--- src/rtl/sara_pkg.sv ---
// Shared definitions for the SARA approximate-adder error monitor.
// Contents:
//   sara_mode_e   - adder mode FSM encoding (approximate / exact carry-out)
//   Sara*Def      - default widths, window size, threshold and hold length
//   cnt_width()   - bit width of a counter that must reach a given maximum
package sara_pkg;

  typedef enum logic {
    StApprox = 1'b0,
    StExact  = 1'b1
  } sara_mode_e;

  localparam int unsigned SaraSizeDef    = 16;
  localparam int unsigned SaraWinLog2Def = 4;
  localparam int unsigned SaraErrThDef   = 2;
  localparam int unsigned SaraHoldWinDef = 2;

  // Width of a counter that must hold every value in 0..max_val.
  function automatic int unsigned cnt_width(input int unsigned max_val);
    return (max_val < 2) ? 1 : $clog2(max_val + 1);
  endfunction

endpackage

--- src/rtl/sara_err_monitor_if.sv ---
// Bus bundle between the monitored adder / downstream consumer and the monitor.
//   upstream   : in_valid, in_ready, A, B, CIN, SUM_APX, COUT_APX
//   downstream : out_valid, out_ready, SUM, COUT, ERR, ERR_DIST
//   control    : MODE_EXACT (adder carryoutselect), WIN_DONE, WIN_ERRS
// master = stimulus/consumer side, slave = the monitor.
interface sara_err_monitor_if #(
  parameter int unsigned SIZE     = 16,
  parameter int unsigned WIN_LOG2 = 4
);
  logic                in_valid;
  logic                in_ready;
  logic [SIZE-1:0]     A;
  logic [SIZE-1:0]     B;
  logic                CIN;
  logic [SIZE-1:0]     SUM_APX;
  logic                COUT_APX;
  logic                out_valid;
  logic                out_ready;
  logic [SIZE-1:0]     SUM;
  logic                COUT;
  logic                ERR;
  logic [SIZE:0]       ERR_DIST;
  logic                MODE_EXACT;
  logic                WIN_DONE;
  logic [WIN_LOG2:0]   WIN_ERRS;

  modport master (
    output in_valid, A, B, CIN, SUM_APX, COUT_APX, out_ready,
    input  in_ready, out_valid, SUM, COUT, ERR, ERR_DIST, MODE_EXACT, WIN_DONE, WIN_ERRS
  );

  modport slave (
    input  in_valid, A, B, CIN, SUM_APX, COUT_APX, out_ready,
    output in_ready, out_valid, SUM, COUT, ERR, ERR_DIST, MODE_EXACT, WIN_DONE, WIN_ERRS
  );
endinterface

--- src/rtl/sara_err_dist.sv ---
// Combinational error-distance unit.
// Ports:
//   i_a, i_b, i_cin        - adder operands
//   i_sum_apx, i_cout_apx  - approximate adder result for those operands
//   o_exact                - exact (SIZE+1)-bit sum A+B+CIN
//   o_err                  - exact and approximate results differ
//   o_dist                 - |exact - approx| in SIZE+1 bits
module sara_err_dist
  import sara_pkg::*;
#(
  parameter int unsigned SIZE = SaraSizeDef
) (
  input  logic [SIZE-1:0] i_a,
  input  logic [SIZE-1:0] i_b,
  input  logic            i_cin,
  input  logic [SIZE-1:0] i_sum_apx,
  input  logic            i_cout_apx,
  output logic [SIZE:0]   o_exact,
  output logic            o_err,
  output logic [SIZE:0]   o_dist
);

  logic [SIZE:0] w_exact;
  logic [SIZE:0] w_approx;

  always_comb begin
    w_exact  = {1'b0, i_a} + {1'b0, i_b} + {{SIZE{1'b0}}, i_cin};
    w_approx = {i_cout_apx, i_sum_apx};
    o_err    = (w_exact != w_approx);
    if (w_exact >= w_approx) begin
      o_dist = w_exact - w_approx;
    end else begin
      o_dist = w_approx - w_exact;
    end
  end

  assign o_exact = w_exact;

endmodule

--- src/rtl/sara_err_monitor.sv ---
// Error monitor for an approximate adder with a switchable exact carry-out.
// Each accepted sample is compared against the exact sum; the registered
// result, mismatch flag and error distance are presented downstream with a
// one-cycle latency. Mismatches are counted over windows of 2^WIN_LOG2
// accepted samples; a window with more than ERR_TH errors switches the adder
// into exact mode for HOLD_WIN further windows.
// Ports:
//   clk  - clock, rising edge
//   rst  - asynchronous active-high reset
//   bus  - sara_err_monitor_if slave modport (handshakes, operands, results,
//          MODE_EXACT, WIN_DONE, WIN_ERRS)
module sara_err_monitor
  import sara_pkg::*;
#(
  parameter int unsigned SIZE     = SaraSizeDef,
  parameter int unsigned WIN_LOG2 = SaraWinLog2Def,
  parameter int unsigned ERR_TH   = SaraErrThDef,
  parameter int unsigned HOLD_WIN = SaraHoldWinDef
) (
  input logic            clk,
  input logic            rst,
  sara_err_monitor_if.slave bus
);

  localparam int unsigned     HoldW  = cnt_width(HOLD_WIN);
  localparam logic [WIN_LOG2:0] WinLen = {1'b1, {WIN_LOG2{1'b0}}};

  logic                w_in_ready;
  logic                w_accept;
  logic                w_win_last;
  logic                w_close;
  logic [SIZE:0]       w_exact;
  logic                w_err;
  logic [SIZE:0]       w_dist;
  logic [WIN_LOG2:0]   w_err_total;

  logic                r_out_valid;
  logic [SIZE-1:0]     r_sum;
  logic                r_cout;
  logic                r_err;
  logic [SIZE:0]       r_dist;
  logic [WIN_LOG2-1:0] r_smp_cnt;
  logic [WIN_LOG2:0]   r_err_cnt;
  logic                r_win_done;
  logic [WIN_LOG2:0]   r_win_errs;
  sara_mode_e          r_state;
  logic [HoldW-1:0]    r_hold;
  logic                r_mode_exact;

  sara_err_dist #(
    .SIZE (SIZE)
  ) u_err_dist (
    .i_a        (bus.A),
    .i_b        (bus.B),
    .i_cin      (bus.CIN),
    .i_sum_apx  (bus.SUM_APX),
    .i_cout_apx (bus.COUT_APX),
    .o_exact    (w_exact),
    .o_err      (w_err),
    .o_dist     (w_dist)
  );

  assign w_in_ready = !r_out_valid || bus.out_ready;
  assign w_accept   = bus.in_valid && w_in_ready;
  assign w_win_last = &r_smp_cnt;
  assign w_close    = w_accept && w_win_last;

  // Error count including the sample being accepted, saturating at a full window.
  always_comb begin
    if (r_err_cnt == WinLen) begin
      w_err_total = r_err_cnt;
    end else begin
      w_err_total = r_err_cnt + {{WIN_LOG2{1'b0}}, w_err};
    end
  end

  // Output register: loads on every acceptance (including drain+accept in the
  // same cycle), otherwise empties once the consumer takes it.
  always_ff @(posedge clk or posedge rst) begin
    if (rst) begin
      r_out_valid <= 1'b0;
      r_sum       <= '0;
      r_cout      <= 1'b0;
      r_err       <= 1'b0;
      r_dist      <= '0;
    end else if (w_accept) begin
      r_out_valid <= 1'b1;
      r_sum       <= w_exact[SIZE-1:0];
      r_cout      <= w_exact[SIZE];
      r_err       <= w_err;
      r_dist      <= w_dist;
    end else if (bus.out_ready) begin
      r_out_valid <= 1'b0;
    end
  end

  // Window bookkeeping advances only on acceptance, so stalls never alter it.
  always_ff @(posedge clk or posedge rst) begin
    if (rst) begin
      r_smp_cnt  <= '0;
      r_err_cnt  <= '0;
      r_win_done <= 1'b0;
      r_win_errs <= '0;
    end else begin
      r_win_done <= w_close;
      if (w_accept) begin
        r_smp_cnt <= r_smp_cnt + {{(WIN_LOG2-1){1'b0}}, 1'b1};
        if (w_win_last) begin
          r_err_cnt  <= '0;
          r_win_errs <= w_err_total;
        end else begin
          r_err_cnt  <= w_err_total;
        end
      end
    end
  end

  // Mode FSM: only evaluated at a window close, so MODE_EXACT can only change
  // in the cycle that WIN_DONE pulses.
  always_ff @(posedge clk or posedge rst) begin
    if (rst) begin
      r_state      <= StApprox;
      r_hold       <= '0;
      r_mode_exact <= 1'b0;
    end else if (w_close) begin
      unique case (r_state)
        StApprox: begin
          if (32'(w_err_total) > ERR_TH) begin
            r_state      <= StExact;
            r_hold       <= HoldW'(HOLD_WIN);
            r_mode_exact <= 1'b1;
          end
        end
        StExact: begin
          // Leaving on the close that brings the hold count to zero.
          if (r_hold <= HoldW'(1)) begin
            r_state      <= StApprox;
            r_hold       <= '0;
            r_mode_exact <= 1'b0;
          end else begin
            r_hold <= r_hold - HoldW'(1);
          end
        end
        default: begin
          r_state      <= StApprox;
          r_hold       <= '0;
          r_mode_exact <= 1'b0;
        end
      endcase
    end
  end

  assign bus.in_ready   = w_in_ready;
  assign bus.out_valid  = r_out_valid;
  assign bus.SUM        = r_sum;
  assign bus.COUT       = r_cout;
  assign bus.ERR        = r_err;
  assign bus.ERR_DIST   = r_dist;
  assign bus.MODE_EXACT = r_mode_exact;
  assign bus.WIN_DONE   = r_win_done;
  assign bus.WIN_ERRS   = r_win_errs;

endmodule

--- src/flat_wrapper.sv ---
// flat-port wrapper written by rule: the top's interface ports become plain ports
module sara_err_monitor_flat import sara_pkg::*;
#(
  parameter int unsigned SIZE     = SaraSizeDef,
  parameter int unsigned WIN_LOG2 = SaraWinLog2Def,
  parameter int unsigned ERR_TH   = SaraErrThDef,
  parameter int unsigned HOLD_WIN = SaraHoldWinDef
)
  (clk, rst, bus_in_valid, bus_A, bus_B, bus_CIN, bus_SUM_APX, bus_COUT_APX, bus_out_ready, bus_in_ready, bus_out_valid, bus_SUM, bus_COUT, bus_ERR, bus_ERR_DIST, bus_MODE_EXACT, bus_WIN_DONE, bus_WIN_ERRS);
  sara_err_monitor_if #(.SIZE(SIZE), .WIN_LOG2(WIN_LOG2)) bus_i ();
  input logic clk;
  input logic rst;
  input wire logic [$bits(bus_i.in_valid)-1:0] bus_in_valid;
  input wire logic [$bits(bus_i.A)-1:0] bus_A;
  input wire logic [$bits(bus_i.B)-1:0] bus_B;
  input wire logic [$bits(bus_i.CIN)-1:0] bus_CIN;
  input wire logic [$bits(bus_i.SUM_APX)-1:0] bus_SUM_APX;
  input wire logic [$bits(bus_i.COUT_APX)-1:0] bus_COUT_APX;
  input wire logic [$bits(bus_i.out_ready)-1:0] bus_out_ready;
  output wire logic [$bits(bus_i.in_ready)-1:0] bus_in_ready;
  output wire logic [$bits(bus_i.out_valid)-1:0] bus_out_valid;
  output wire logic [$bits(bus_i.SUM)-1:0] bus_SUM;
  output wire logic [$bits(bus_i.COUT)-1:0] bus_COUT;
  output wire logic [$bits(bus_i.ERR)-1:0] bus_ERR;
  output wire logic [$bits(bus_i.ERR_DIST)-1:0] bus_ERR_DIST;
  output wire logic [$bits(bus_i.MODE_EXACT)-1:0] bus_MODE_EXACT;
  output wire logic [$bits(bus_i.WIN_DONE)-1:0] bus_WIN_DONE;
  output wire logic [$bits(bus_i.WIN_ERRS)-1:0] bus_WIN_ERRS;
  assign bus_i.in_valid = bus_in_valid;
  assign bus_i.A = bus_A;
  assign bus_i.B = bus_B;
  assign bus_i.CIN = bus_CIN;
  assign bus_i.SUM_APX = bus_SUM_APX;
  assign bus_i.COUT_APX = bus_COUT_APX;
  assign bus_i.out_ready = bus_out_ready;
  assign bus_in_ready = bus_i.in_ready;
  assign bus_out_valid = bus_i.out_valid;
  assign bus_SUM = bus_i.SUM;
  assign bus_COUT = bus_i.COUT;
  assign bus_ERR = bus_i.ERR;
  assign bus_ERR_DIST = bus_i.ERR_DIST;
  assign bus_MODE_EXACT = bus_i.MODE_EXACT;
  assign bus_WIN_DONE = bus_i.WIN_DONE;
  assign bus_WIN_ERRS = bus_i.WIN_ERRS;
  sara_err_monitor #(.SIZE(SIZE), .WIN_LOG2(WIN_LOG2), .ERR_TH(ERR_TH), .HOLD_WIN(HOLD_WIN)) u_core (.clk(clk), .rst(rst), .bus(bus_i));
endmodule
--- config.mk ---
export PLATFORM = ihp-sg13g2
export DESIGN_NAME = sara_err_monitor_flat
export DESIGN_NICKNAME = d
export VERILOG_FILES = /design/src/rtl/sara_pkg.sv /design/src/rtl/sara_err_monitor_if.sv /design/src/rtl/sara_err_dist.sv /design/src/rtl/sara_err_monitor.sv /design/src/flat_wrapper.sv
export SDC_FILE = /design/constraint.sdc
export NUM_CORES = 1
export LEC_CHECK = 0
export BUFFER_PORTS_ARGS = -buffer_cell sg13g2_buf_2
export CORE_ASPECT_RATIO = 1.1
export CORE_MARGIN = 20
export CORE_UTILIZATION = 40
export DETAILED_ROUTE_END_ITERATION = 6
export SETUP_SLACK_MARGIN = 0.3
export SLEW_MARGIN = 30
export SYNTH_ARGS = -nofsm -noshare
export SYNTH_HDL_FRONTEND = slang
export SYNTH_HIERARCHICAL = 1
export SYNTH_SLANG_ARGS = --single-unit
--- constraint.sdc ---
create_clock -name clk -period 3.61 [get_ports clk]
set_input_delay 1.083 -clock clk [delete_from_list [all_inputs] [get_ports clk]]
set_output_delay 1.083 -clock clk [all_outputs]
set_load 0.01 [all_outputs]
==> results.json, run 1 <==
{
  "grt_pass1_wl_mm": 33.7,
  "whs_endpoint": "u_core/bus.WIN_ERRS[3]$_DFFE_PP0P_",
  "status": "complete, no violations",
  "yosysMostFrequentCell": "o21ai_1",
  "grt_max_degree": 9,
  "wl_metal3_mm": 9.42,
  "start_util": 0.413,
  "max_freq_ghz": 0.288,
  "synth_commonest_cells": "o21ai_1 (70), nand2_1 (59), nor2_1 (57)",
  "overflow": 0,
  "intPower_mw": 1.89,
  "pwr-share-seq": 0.459,
  "wire_per_inst_um": 22.1,
  "drtPass1Iterations": 4,
  "synth_seq_cells": 55,
  "grt_use_total": 0.0733,
  "crit_path_top_delay_cell": "a221oi_1",
  "nNetsFinal": 1022,
  "worst_setup_path_end_kind": "flip-flop",
  "clockRootBuffer": "buf_8",
  "reg2regPathDepth": 6,
  "synth_top_area_share": 0.278,
  "synth_area_leaders": "dfrbpq_1 (28%), mux2_1 (8.2%), xnor2_1 (7.0%), o21ai_1 (6.6%), a21oi_1 (5.2%)",
  "finalSetupViolCount": 0,
  "slew_headroom": 0.896,
  "peakVddDrop_mv": 3.63,
  "path_class": "input pin to flip-flop",
  "antenna_found_initial": 0,
  "synth_nets": 774,
  "synth-compound-area-share": 0.217,
  "route.metal4.wl_um": 437,
  "cts_hold_buffers": 0,
  "synthCells": 720,
  "regToRegSetupSlack_ns": 2.23,
  "path_clk_slew_ns": 0.03,
  "synthXorXnorAreaFrac": 0.0944,
  "startpoint_type": "input pin",
  "die-area_sq_mm": 0.0383,
  "fill_cells": 1446,
  "cts_tree": "built",
  "worstPathCellList": "buf_16 > buf_8 > a21o_1 > buf_1 > a21o_1 > a22oi_1 > o21ai_1 > buf_2 > buf_1 > a221oi_1 > nor2_2 > xnor2_1 > a221oi_1 > buf_2 > buf_1 > and3_1 > a221oi_1 > buf_2 > buf_4 > buf_8 > inv_8 > mux2_1 > xnor2_1 > mux2_1",
  "num_antenna_cells": 0,
  "drt-metal2-wl_mm": 11.5,
  "required_ns": 3.67,
  "rows": 42,
  "muxShareOfSynthArea": 0.0845,
  "synth_comb_area_leader": "simple AND/OR/NAND/NOR gates",
  "r2r-start": "u_core/bus.out_valid$_DFFE_PP0P_",
  "worst_pin_slew_ns": 0.260,
  "yosysWarnings": 5,
  "grt_pass1_vias": 5582,
  "dr.first_iter.drc_count": 214,
  "regArea_sq_mm": 0.00269,
  "viasPerCell": 5.81,
  "worst-path-max-fanout": 8,
  "ant_nets": 0,
  "n_tap_cell": 0,
  "power.leakage_nw": 773,
  "cap_violations": 0,
  "setup_tns_ns": 0,
  "syn_area_sq_mm": 0.00969,
  "io_buffers": 97,
  "htreeDepth": 3,
  "synthToLayoutAreaGrowth_pct": 23.2,
  "share_comb_of_total_power": 0.424,
  "insertion_delay_ns": 0.18,
  "synth_top_flop_cell": "dfrbpq_1",
  "drv_fanout": 0,
  "core_area_sq_mm": 0.0235,
  "gp_congestion": 0.542,
  "multiInputGateArea_sq_mm": 0.00631,
  "hp-start": "u_core/bus.WIN_ERRS[3]$_DFFE_PP0P_",
  "synth_top_cell_by_area": "dfrbpq_1",
  "numCtsBuffers": 9,
  "drive_above_1_share": 0.175,
  "clock_skew_ns": 0.00323,
  "drc_errors": 0,
  "hpwl_mm": 17.8,
  "netSwitchingFraction": 0.304,
  "cts_sinks": 55,
  "crit_arrival_ns": 3.54,
  "io_pins": 98,
  "critPathMaxStageDelay_ns": 0.18,
  "finalMaxSlewViolations": 0,
  "pwr-share-clk": 0.118,
  "min_path_cells": 2,
  "design_area_sq_mm": 0.0119,
  "p_switching_mw": 0.825,
  "final_hold_viol_count": 0,
  "post-route-period-util": 0.963,
  "synth-seq-area-share": 0.278,
  "die_height_um": 203,
  "rsz0062_at_grt": "true",
  "vias": 5616,
  "hold_path_class": "flip-flop to flip-flop",
  "place_area_sq_mm": 0.0112,
  "wirelength_mm": 21.4,
  "yosys.area_share.simple": 0.243,
  "dieWidth_um": 188,
  "avgSynthCellArea_sq_um": 13.5,
  "synthDistinctLibCells": 39,
  "clockBufferDepth": 2,
  "power_density_mw_per_mm2": 227,
  "min_period_ns": 3.48,
  "rr_endpoint": "u_core/bus.ERR_DIST[1]$_DFFE_PP0P_"
}
[repair_timing]
item / 4_1_cts / 5_1_grt
gates resized for setup: 21 / 16
setup buffers: 18 / 15
pin swaps: 34 / 46
setup endpoints to repair: 31 / 31
[state kept, by name (all words and copies together) (netlist names)]
name and count:
u_core/bus.SUM 16, u_core/bus.MODE_EXACT 1, u_core/bus.ERR 1, u_core/bus.WIN_DONE 1
u_core/bus.out_valid 1, u_core/r_smp_cnt 4, u_core/r_state 1, u_core/r_err_cnt 5
u_core/bus.COUT 1, u_core/bus.WIN_ERRS 5, u_core/bus.ERR_DIST 17, u_core/r_hold 2
[per-stage QoR]
step                      total power, mW  utilization  setup slack (ns)  std cells  hold WS (ns)
after global placement               2.33        0.479            -0.170        924         0.271
after global routing                 2.89        0.509           -0.0549        967         0.304
after detailed placement             2.35        0.479            -0.245        924         0.275
final                                2.71        0.509             0.133        967         0.278
after CTS                            2.70        0.501             0.123        952         0.283
after floorplan                      1.95            -            0.0730        720         0.269
[critical path, delay by kind of cell]
kind / cells / cell delay (ns)
XOR/XNOR: 2 / 0.22
AO/OA/AOI/OAI: 7 / 0.84
multiplexers: 2 / 0.27
AND/OR/NAND/NOR: 2 / 0.20
buffers and inverters: 11 / 0.90
[layout by cell type (no fill, tap or decap), drive strengths merged]
cell type and count:
nor2 58, or2 13, o21ai 70, nand2 60, and4 5, xnor2 47, buf 294, dfrbpq 55
and3 7, nor4 9, a21oi 58, inv 45, nor2b 12, mux2 45, a21o 26, or3 5
xor2 16, nand4 10, or4 2, nand2b 18, a221oi 30, nor3 15, and2 20, nand3 30
nand3b 2, a22oi 15
[area by class of cell]
type / instances / area share
timing repair buffer: 285 / 0.206
multi-input combinational: 573 / 0.529
clock inverter: 1 / 0.000456
inverter: 44 / 0.0217
sequential: 55 / 0.226
clock buffer: 9 / 0.0178
[power groups by stage]
stage	clock network (mW)	logic, mW	registers (mW)
finish	0.319	1.15	1.24
global route	0.348	1.27	1.27
CTS	0.326	1.13	1.25
detailed placement	0	1.09	1.26
global placement	0	1.07	1.26
floorplan	0	0.696	1.26
[metal layers]
| metal | vias up | track usage | part of all wire |
|---|---|---|---|
| Metal4 | 6 | 0 | 0.020 |
| Metal3 | 81 | 0.116 | 0.44 |
| Metal5 | - | 0 | 0.0013 |
| Metal1 | 3064 | - | - |
| Metal2 | 2465 | 0.185 | 0.54 |
[cells by family (layout without fill, tap and decap cells)]
| kind of cell | after synthesis | after routing |
|---|---|---|
| DFF | 55 | 55 |
| xor gates and xnor gates | 63 | 63 |
| AOI/OAI and AO/OA | 199 | 199 |
| muxes | 45 | 45 |
| and+or+nand+nor | 266 | 266 |
| buffers and inverters | 92 | 339 |
[worst max path at each step]
stage               startpoint                                   to  slack, ns  depth (start not counted)
floorplan              bus_CIN  u_core/bus.ERR_DIST[14]$_DFFE_PP0P_       0.07                         16
global placement      bus_B[4]  u_core/bus.ERR_DIST[15]$_DFFE_PP0P_      -0.17                         20
detailed placement    bus_A[4]   u_core/bus.ERR_DIST[1]$_DFFE_PP0P_      -0.24                         17
CTS                   bus_A[4]  u_core/bus.ERR_DIST[14]$_DFFE_PP0P_       0.12                         22
global route          bus_A[4]  u_core/bus.ERR_DIST[14]$_DFFE_PP0P_      -0.05                         23
finish                bus_A[4]  u_core/bus.ERR_DIST[11]$_DFFE_PP0P_       0.13                         24
(Power assumes the default switching activity.)
==> run 2, diff against run 1 <==
--- a/config.mk
+++ b/config.mk
@@ -10,6 +10,7 @@
 export CORE_MARGIN = 20
 export CORE_UTILIZATION = 40
 export DETAILED_ROUTE_END_ITERATION = 6
+export RECOVER_POWER = 50
 export SETUP_SLACK_MARGIN = 0.3
 export SLEW_MARGIN = 30
 export SYNTH_ARGS = -nofsm -noshare
==> run 2 against run 1 <==
Compared with the run above: worst setup slack got worse by 0.018 ns; register-to-register slack got worse by 0.05 ns; cell area shrank 0.74%; via count shrank 0.21%; clock-buffer cell count stayed put; clock power hardly changed; clock skew is essentially flat; utilization shrank 0.38 points; flip-flop and latch count stayed put; critical path type unchanged; critical endpoint is now u_core/bus.ERR_DIST[15]$_DFFE_PP0P_; largest power group unchanged.
==> results.json, run 2 (synthesis results as in run 1) <==
{
  "cts_tree": "built",
  "min_period_ns": 3.49,
  "clockBufferDepth": 2,
  "hp-start": "u_core/bus.WIN_ERRS[3]$_DFFE_PP0P_",
  "setup_tns_ns": 0,
  "r2r-start": "u_core/bus.out_valid$_DFFE_PP0P_",
  "critPathLaunch": "bus_A[4]",
  "viasPerCell": 5.80,
  "grt_pass1_wl_mm": 33.7,
  "grt_max_degree": 9,
  "peakVddDrop_mv": 3.55,
  "clock_skew_ns": 0.00299,
  "worst_setup_path_end_kind": "flip-flop",
  "fill_cells": 1462,
  "core_area_sq_mm": 0.0235,
  "grt_use_total": 0.0733,
  "power_density_mw_per_mm2": 226,
  "worst-path-max-fanout": 4,
  "design_area_sq_mm": 0.0118,
  "cts_sinks": 55,
  "rows": 42,
  "clockRootBuffer": "buf_8",
  "num_antenna_cells": 0,
  "htreeDepth": 3,
  "worst_pin_slew_ns": 0.256,
  "cts_hold_buffers": 0,
  "final_util": 0.505,
  "n_tap_cell": 0,
  "crit_arrival_ns": 3.55,
  "antenna_found_initial": 0,
  "die-area_sq_mm": 0.0383,
  "dieWidth_um": 188,
  "place_area_sq_mm": 0.0112,
  "wirelength_mm": 21.3,
  "io_buffers": 97,
  "finalMaxSlewViolations": 0,
  "largest_register_ffs": 17,
  "rsz0062_at_grt": "true",
  "status": "complete, no violations",
  "dr.first_iter.drc_count": 207,
  "power.leakage_nw": 773,
  "max_freq_ghz": 0.286,
  "drv_fanout": 0,
  "nNetsFinal": 1022,
  "numCtsBuffers": 9,
  "grt_pass1_vias": 5582,
  "synthToLayoutAreaGrowth_pct": 22.3,
  "insertion_delay_ns": 0.18,
  "path_class": "input pin to flip-flop",
  "route.metal4.wl_um": 489,
  "gp_congestion": 0.542,
  "wl_metal3_mm": 9.42,
  "finalSetupViolCount": 0,
  "post-route-period-util": 0.968,
  "vias": 5604,
  "required_ns": 3.67,
  "hold-worst-slack_ns": 0.277,
  "drc_errors": 0,
  "cap_violations": 0,
  "start_util": 0.413,
  "drt-metal2-wl_mm": 11.4,
  "path_clk_slew_ns": 0.03,
  "overflow": 0,
  "mostFrequentLayoutCells": "buf_1 (201), buf_2 (73), o21ai_1 (70)",
  "ant_nets": 0,
  "drtPass1Iterations": 4,
  "hold_path_class": "flip-flop to flip-flop",
  "p_total_mw": 2.68,
  "regArea_sq_mm": 0.00269,
  "drive_above_1_share": 0.128,
  "wire_per_inst_um": 22.0,
  "final_hold_viol_count": 0,
  "startpoint_type": "input pin",
  "multiInputGateArea_sq_mm": 0.00631,
  "slew_headroom": 0.898,
  "die_height_um": 203,
  "io_pins": 98,
  "final_common_cell": "buf_1",
  "hpwl_mm": 17.8
}
run 2: power by group:
group	switching [mW]	internal, mW
Sequential	0.107	1.13
Clock	0.135	0.184
Combinational	0.580	0.536
Total	0.823	1.85
run 2: path summary, 6_finish.rpt:
check | endpoint | slack [ns] | cells past startpoint
setup / recovery | u_core/bus.ERR_DIST[15]$_DFFE_PP0P_ | 0.12 | 21
hold / removal | u_core/bus.WIN_ERRS[3]$_DFFE_PP0P_ | 0.28 | 2
setup reg to reg | u_core/bus.ERR_DIST[1]$_DFFE_PP0P_ | 2.18 | 6
hold reg to reg | u_core/bus.WIN_ERRS[3]$_DFFE_PP0P_ | 0.28 | 2
max in group asynchronous | u_core/bus.WIN_ERRS[1]$_DFFE_PP0P_ | 1.83 | 4
min in group asynchronous | u_core/r_smp_cnt[2]$_DFFE_PP0P_ | 1.25 | 2
run 2: what timing repair did:
action | CTS | global route
setup buffers | 18 | 15
pin swaps | 34 | 46
endpoints found under the setup margin | 31 | 31
cloned | 0 | 0
gates resized for setup | 21 | 16
run 2: worst max-delay path, stage by stage:
cell,delay (ns)
buf_16,0.06
buf_8,0.07
a21o_1,0.12
a221oi_1,0.21
buf_1,0.12
nor2_1,0.04
or4_1,0.20
a22oi_1,0.19
xnor2_1,0.18
nand4_1,0.19
buf_1,0.11
buf_2,0.08
nor4_2,0.14
buf_2,0.12
o21ai_1,0.06
a21oi_1,0.09
or3_1,0.13
buf_1,0.09
a21oi_2,0.06
xnor2_1,0.09
mux2_1,0.11
run 2: layer usage:
| metal | vias up | global-route usage | part of all wire |
|---|---|---|---|
| Metal4 | 0 | 0 | 0.023 |
| Metal5 | - | 0 | 0 |
| Metal3 | 80 | 0.116 | 0.44 |
| Metal1 | 3060 | - | - |
| Metal2 | 2464 | 0.185 | 0.53 |
run 2: area by class of cell:
class,instances,area share
inverter,44,0.0214
clock inverter,1,0.000459
multi-input combinational,573,0.532
sequential,55,0.227
timing repair buffer,285,0.200
clock buffer,9,0.0179
run 2: through the flow:
stage          cells  worst slack (ns)
2_1_floorplan    720            0.0730
3_3_place_gp     924            -0.170
3_5_place_dp     924            -0.245
4_1_cts          952             0.123
5_1_grt          967           -0.0549
6_report         967             0.115
==> run 3, diff against run 2 <==
--- a/config.mk
+++ b/config.mk
@@ -9,6 +9,7 @@
 export CORE_ASPECT_RATIO = 1.1
 export CORE_MARGIN = 20
 export CORE_UTILIZATION = 40
+export CTS_BUF_LIST = sg13g2_buf_2
 export DETAILED_ROUTE_END_ITERATION = 6
 export RECOVER_POWER = 50
 export SETUP_SLACK_MARGIN = 0.3
==> run 3 against run 2 <==
Compared with the run above: final cell count increased by 1.2%; sequential power about the same; clock-buffer cell count did not move; total power shrank 4.5%; clock power shrank 48%; register-to-register slack barely moved; combinational power grew 4%; clock skew increased by 0.0045 ns; via count rose by 1.2%; worst setup slack better by 0.063 ns; maximum frequency rose by 1.8%; utilization grew 0.054 points.
==> results.json, run 3 (synthesis results as in run 1) <==
{
  "post-route-period-util": 0.951,
  "worstPathBufferInverterCount": 19,
  "mostFrequentLayoutCells": "buf_1 (188), buf_2 (107), o21ai_1 (70)",
  "worst-path-max-fanout": 4,
  "wirelength_mm": 21.6,
  "drtPass1Iterations": 4,
  "rr_endpoint": "u_core/bus.ERR_DIST[1]$_DFFE_PP0P_",
  "regToRegSetupSlack_ns": 2.17,
  "fill_cells": 1463,
  "worst_pin_slew_ns": 0.256,
  "max_freq_ghz": 0.291,
  "reg2regPathDepth": 6,
  "drv_fanout": 0,
  "largest_register_ffs": 17,
  "io_pins": 98,
  "nNetsFinal": 1034,
  "synthToLayoutAreaGrowth_pct": 22.4,
  "power_density_mw_per_mm2": 216,
  "insertion_delay_ns": 0.27,
  "num_antenna_cells": 0,
  "critPathTopFamily": "buffers and inverters",
  "cts_sinks": 55,
  "fin_ws_ns": 0.178,
  "grt_use_total": 0.0735,
  "cap_violations": 0,
  "worst_setup_path_end_kind": "flip-flop",
  "antenna_found_initial": 0,
  "crit_path_top_delay_cell": "a221oi_1",
  "drt-metal2-wl_mm": 11.6,
  "route.metal4.wl_um": 544,
  "drive_above_1_share": 0.152,
  "htreeDepth": 3,
  "crit_path_frequent_cell": "buf_1",
  "rows": 42,
  "peakVddDrop_mv": 5.81,
  "grt_max_degree": 9,
  "busiest_layer": "Metal2",
  "die-area_sq_mm": 0.0383,
  "status": "complete, no violations",
  "grt_use_metal4": 0,
  "dieWidth_um": 188,
  "critPathMaxStageDelay_ns": 0.21,
  "clockBufferDepth": 2,
  "slew_headroom": 0.898,
  "min_period_ns": 3.43,
  "finalSetupViolCount": 0,
  "dpl_worst_slack_ns": -0.245,
  "hold_path_class": "flip-flop to flip-flop",
  "hpwl_mm": 17.8,
  "overflow": 0,
  "vias": 5673,
  "gr-usage-metal3": 0.117,
  "viasPerCell": 5.79,
  "start_util": 0.413,
  "r2r-start": "u_core/bus.out_valid$_DFFE_PP0P_",
  "hold-worst-slack_ns": 0.291,
  "grt_pass1_wl_mm": 33.7,
  "io_buffers": 97,
  "drc_errors": 0,
  "ant_nets": 0,
  "dr.first_iter.drc_count": 209,
  "final_common_cell": "buf_1",
  "startpoint_type": "input pin",
  "final_hold_viol_count": 0,
  "rsz0062_at_grt": "true",
  "min_path_cells": 2,
  "n_tap_cell": 0,
  "required_ns": 3.76,
  "p_total_mw": 2.56,
  "power.leakage_nw": 771,
  "whs_endpoint": "u_core/bus.WIN_ERRS[3]$_DFFE_PP0P_",
  "wl_metal3_mm": 9.51,
  "crit_arrival_ns": 3.59,
  "numCtsBuffers": 9,
  "path_class": "input pin to flip-flop",
  "die_height_um": 203,
  "clock_skew_ns": 0.00751,
  "cts_hold_buffers": 0,
  "cts_tree": "built",
  "clockRootBuffer": "buf_2",
  "path_clk_slew_ns": 0.07,
  "finalMaxSlewViolations": 0,
  "gp_congestion": 0.542,
  "grt_pass1_vias": 5584,
  "hp-start": "u_core/bus.WIN_ERRS[3]$_DFFE_PP0P_",
  "core_area_sq_mm": 0.0235,
  "use_metal2": 0.184,
  "wire_per_inst_um": 22.1
}
==> run 3: cell types whose count changed in the layout (fill, tap and decap cells not counted), sizes merged <==
cell | before | now
buf | 294 | 306
==> run 3: timing repair <==
item / in CTS / in global routing
gates resized for setup: 21 / 16
setup buffers: 16 / 29
setup endpoints to repair: 28 / 30
pin swaps: 34 / 52
==> run 3: how the worst max path moves through the flow <==
stage              from                                   to  slack (ns)  cells after the start
2_1_floorplan   bus_CIN  u_core/bus.ERR_DIST[14]$_DFFE_PP0P_        0.07                     16
3_3_place_gp   bus_B[4]  u_core/bus.ERR_DIST[15]$_DFFE_PP0P_       -0.17                     20
3_5_place_dp   bus_A[4]   u_core/bus.ERR_DIST[1]$_DFFE_PP0P_       -0.24                     17
4_1_cts        bus_A[4]  u_core/bus.ERR_DIST[14]$_DFFE_PP0P_        0.23                     22
5_1_grt        bus_A[4]   u_core/bus.ERR_DIST[9]$_DFFE_PP0P_        0.04                     30
6_report       bus_A[4]   u_core/bus.ERR_DIST[9]$_DFFE_PP0P_        0.18                     27
==> run 3: worst register-to-register path, stage delays in order (launching register included) <==
cell	delay [ns]
dfrbpq_1	0.20
nand2b_1	0.10
and2_1	0.18
buf_1	0.18
buf_1	0.21
buf_1	0.25
mux2_1	0.21
==> run 3: layout make-up <==
type | count | area [sq um] | area share
multi-input combinational | 573 | 6310 | 0.532
sequential | 55 | 2690 | 0.227
clock inverter | 1 | 5.44 | 0.000459
inverter | 44 | 254 | 0.0214
timing repair buffer | 297 | 2520 | 0.212
clock buffer | 9 | 81.6 | 0.00688
==> run 3: power by group <==
| group | internal, mW | switching, mW | total [mW] |
|---|---|---|---|
| logic | 0.568 | 0.590 | 1.16 |
| clock network | 0.0503 | 0.115 | 0.166 |
| registers | 1.12 | 0.110 | 1.23 |
| total | 1.74 | 0.814 | 2.56 |
==> run 3: layer usage <==
layer	vias up	part of all wire
Metal1	3082	-
Metal2	2497	0.53
Metal3	94	0.44
Metal4	0	0.025
Metal5	-	0
==> run 3: per-stage QoR <==
step	cells	utilization	instance area [sq um]	TNS, ns
6_report	979	0.505	11900	0
5_1_grt	979	0.505	11900	0
4_1_cts	950	0.495	11600	0
3_5_place_dp	924	0.479	11200	-4.04
3_3_place_gp	924	0.479	11200	-2.38
2_1_floorplan	720	-	9790	0
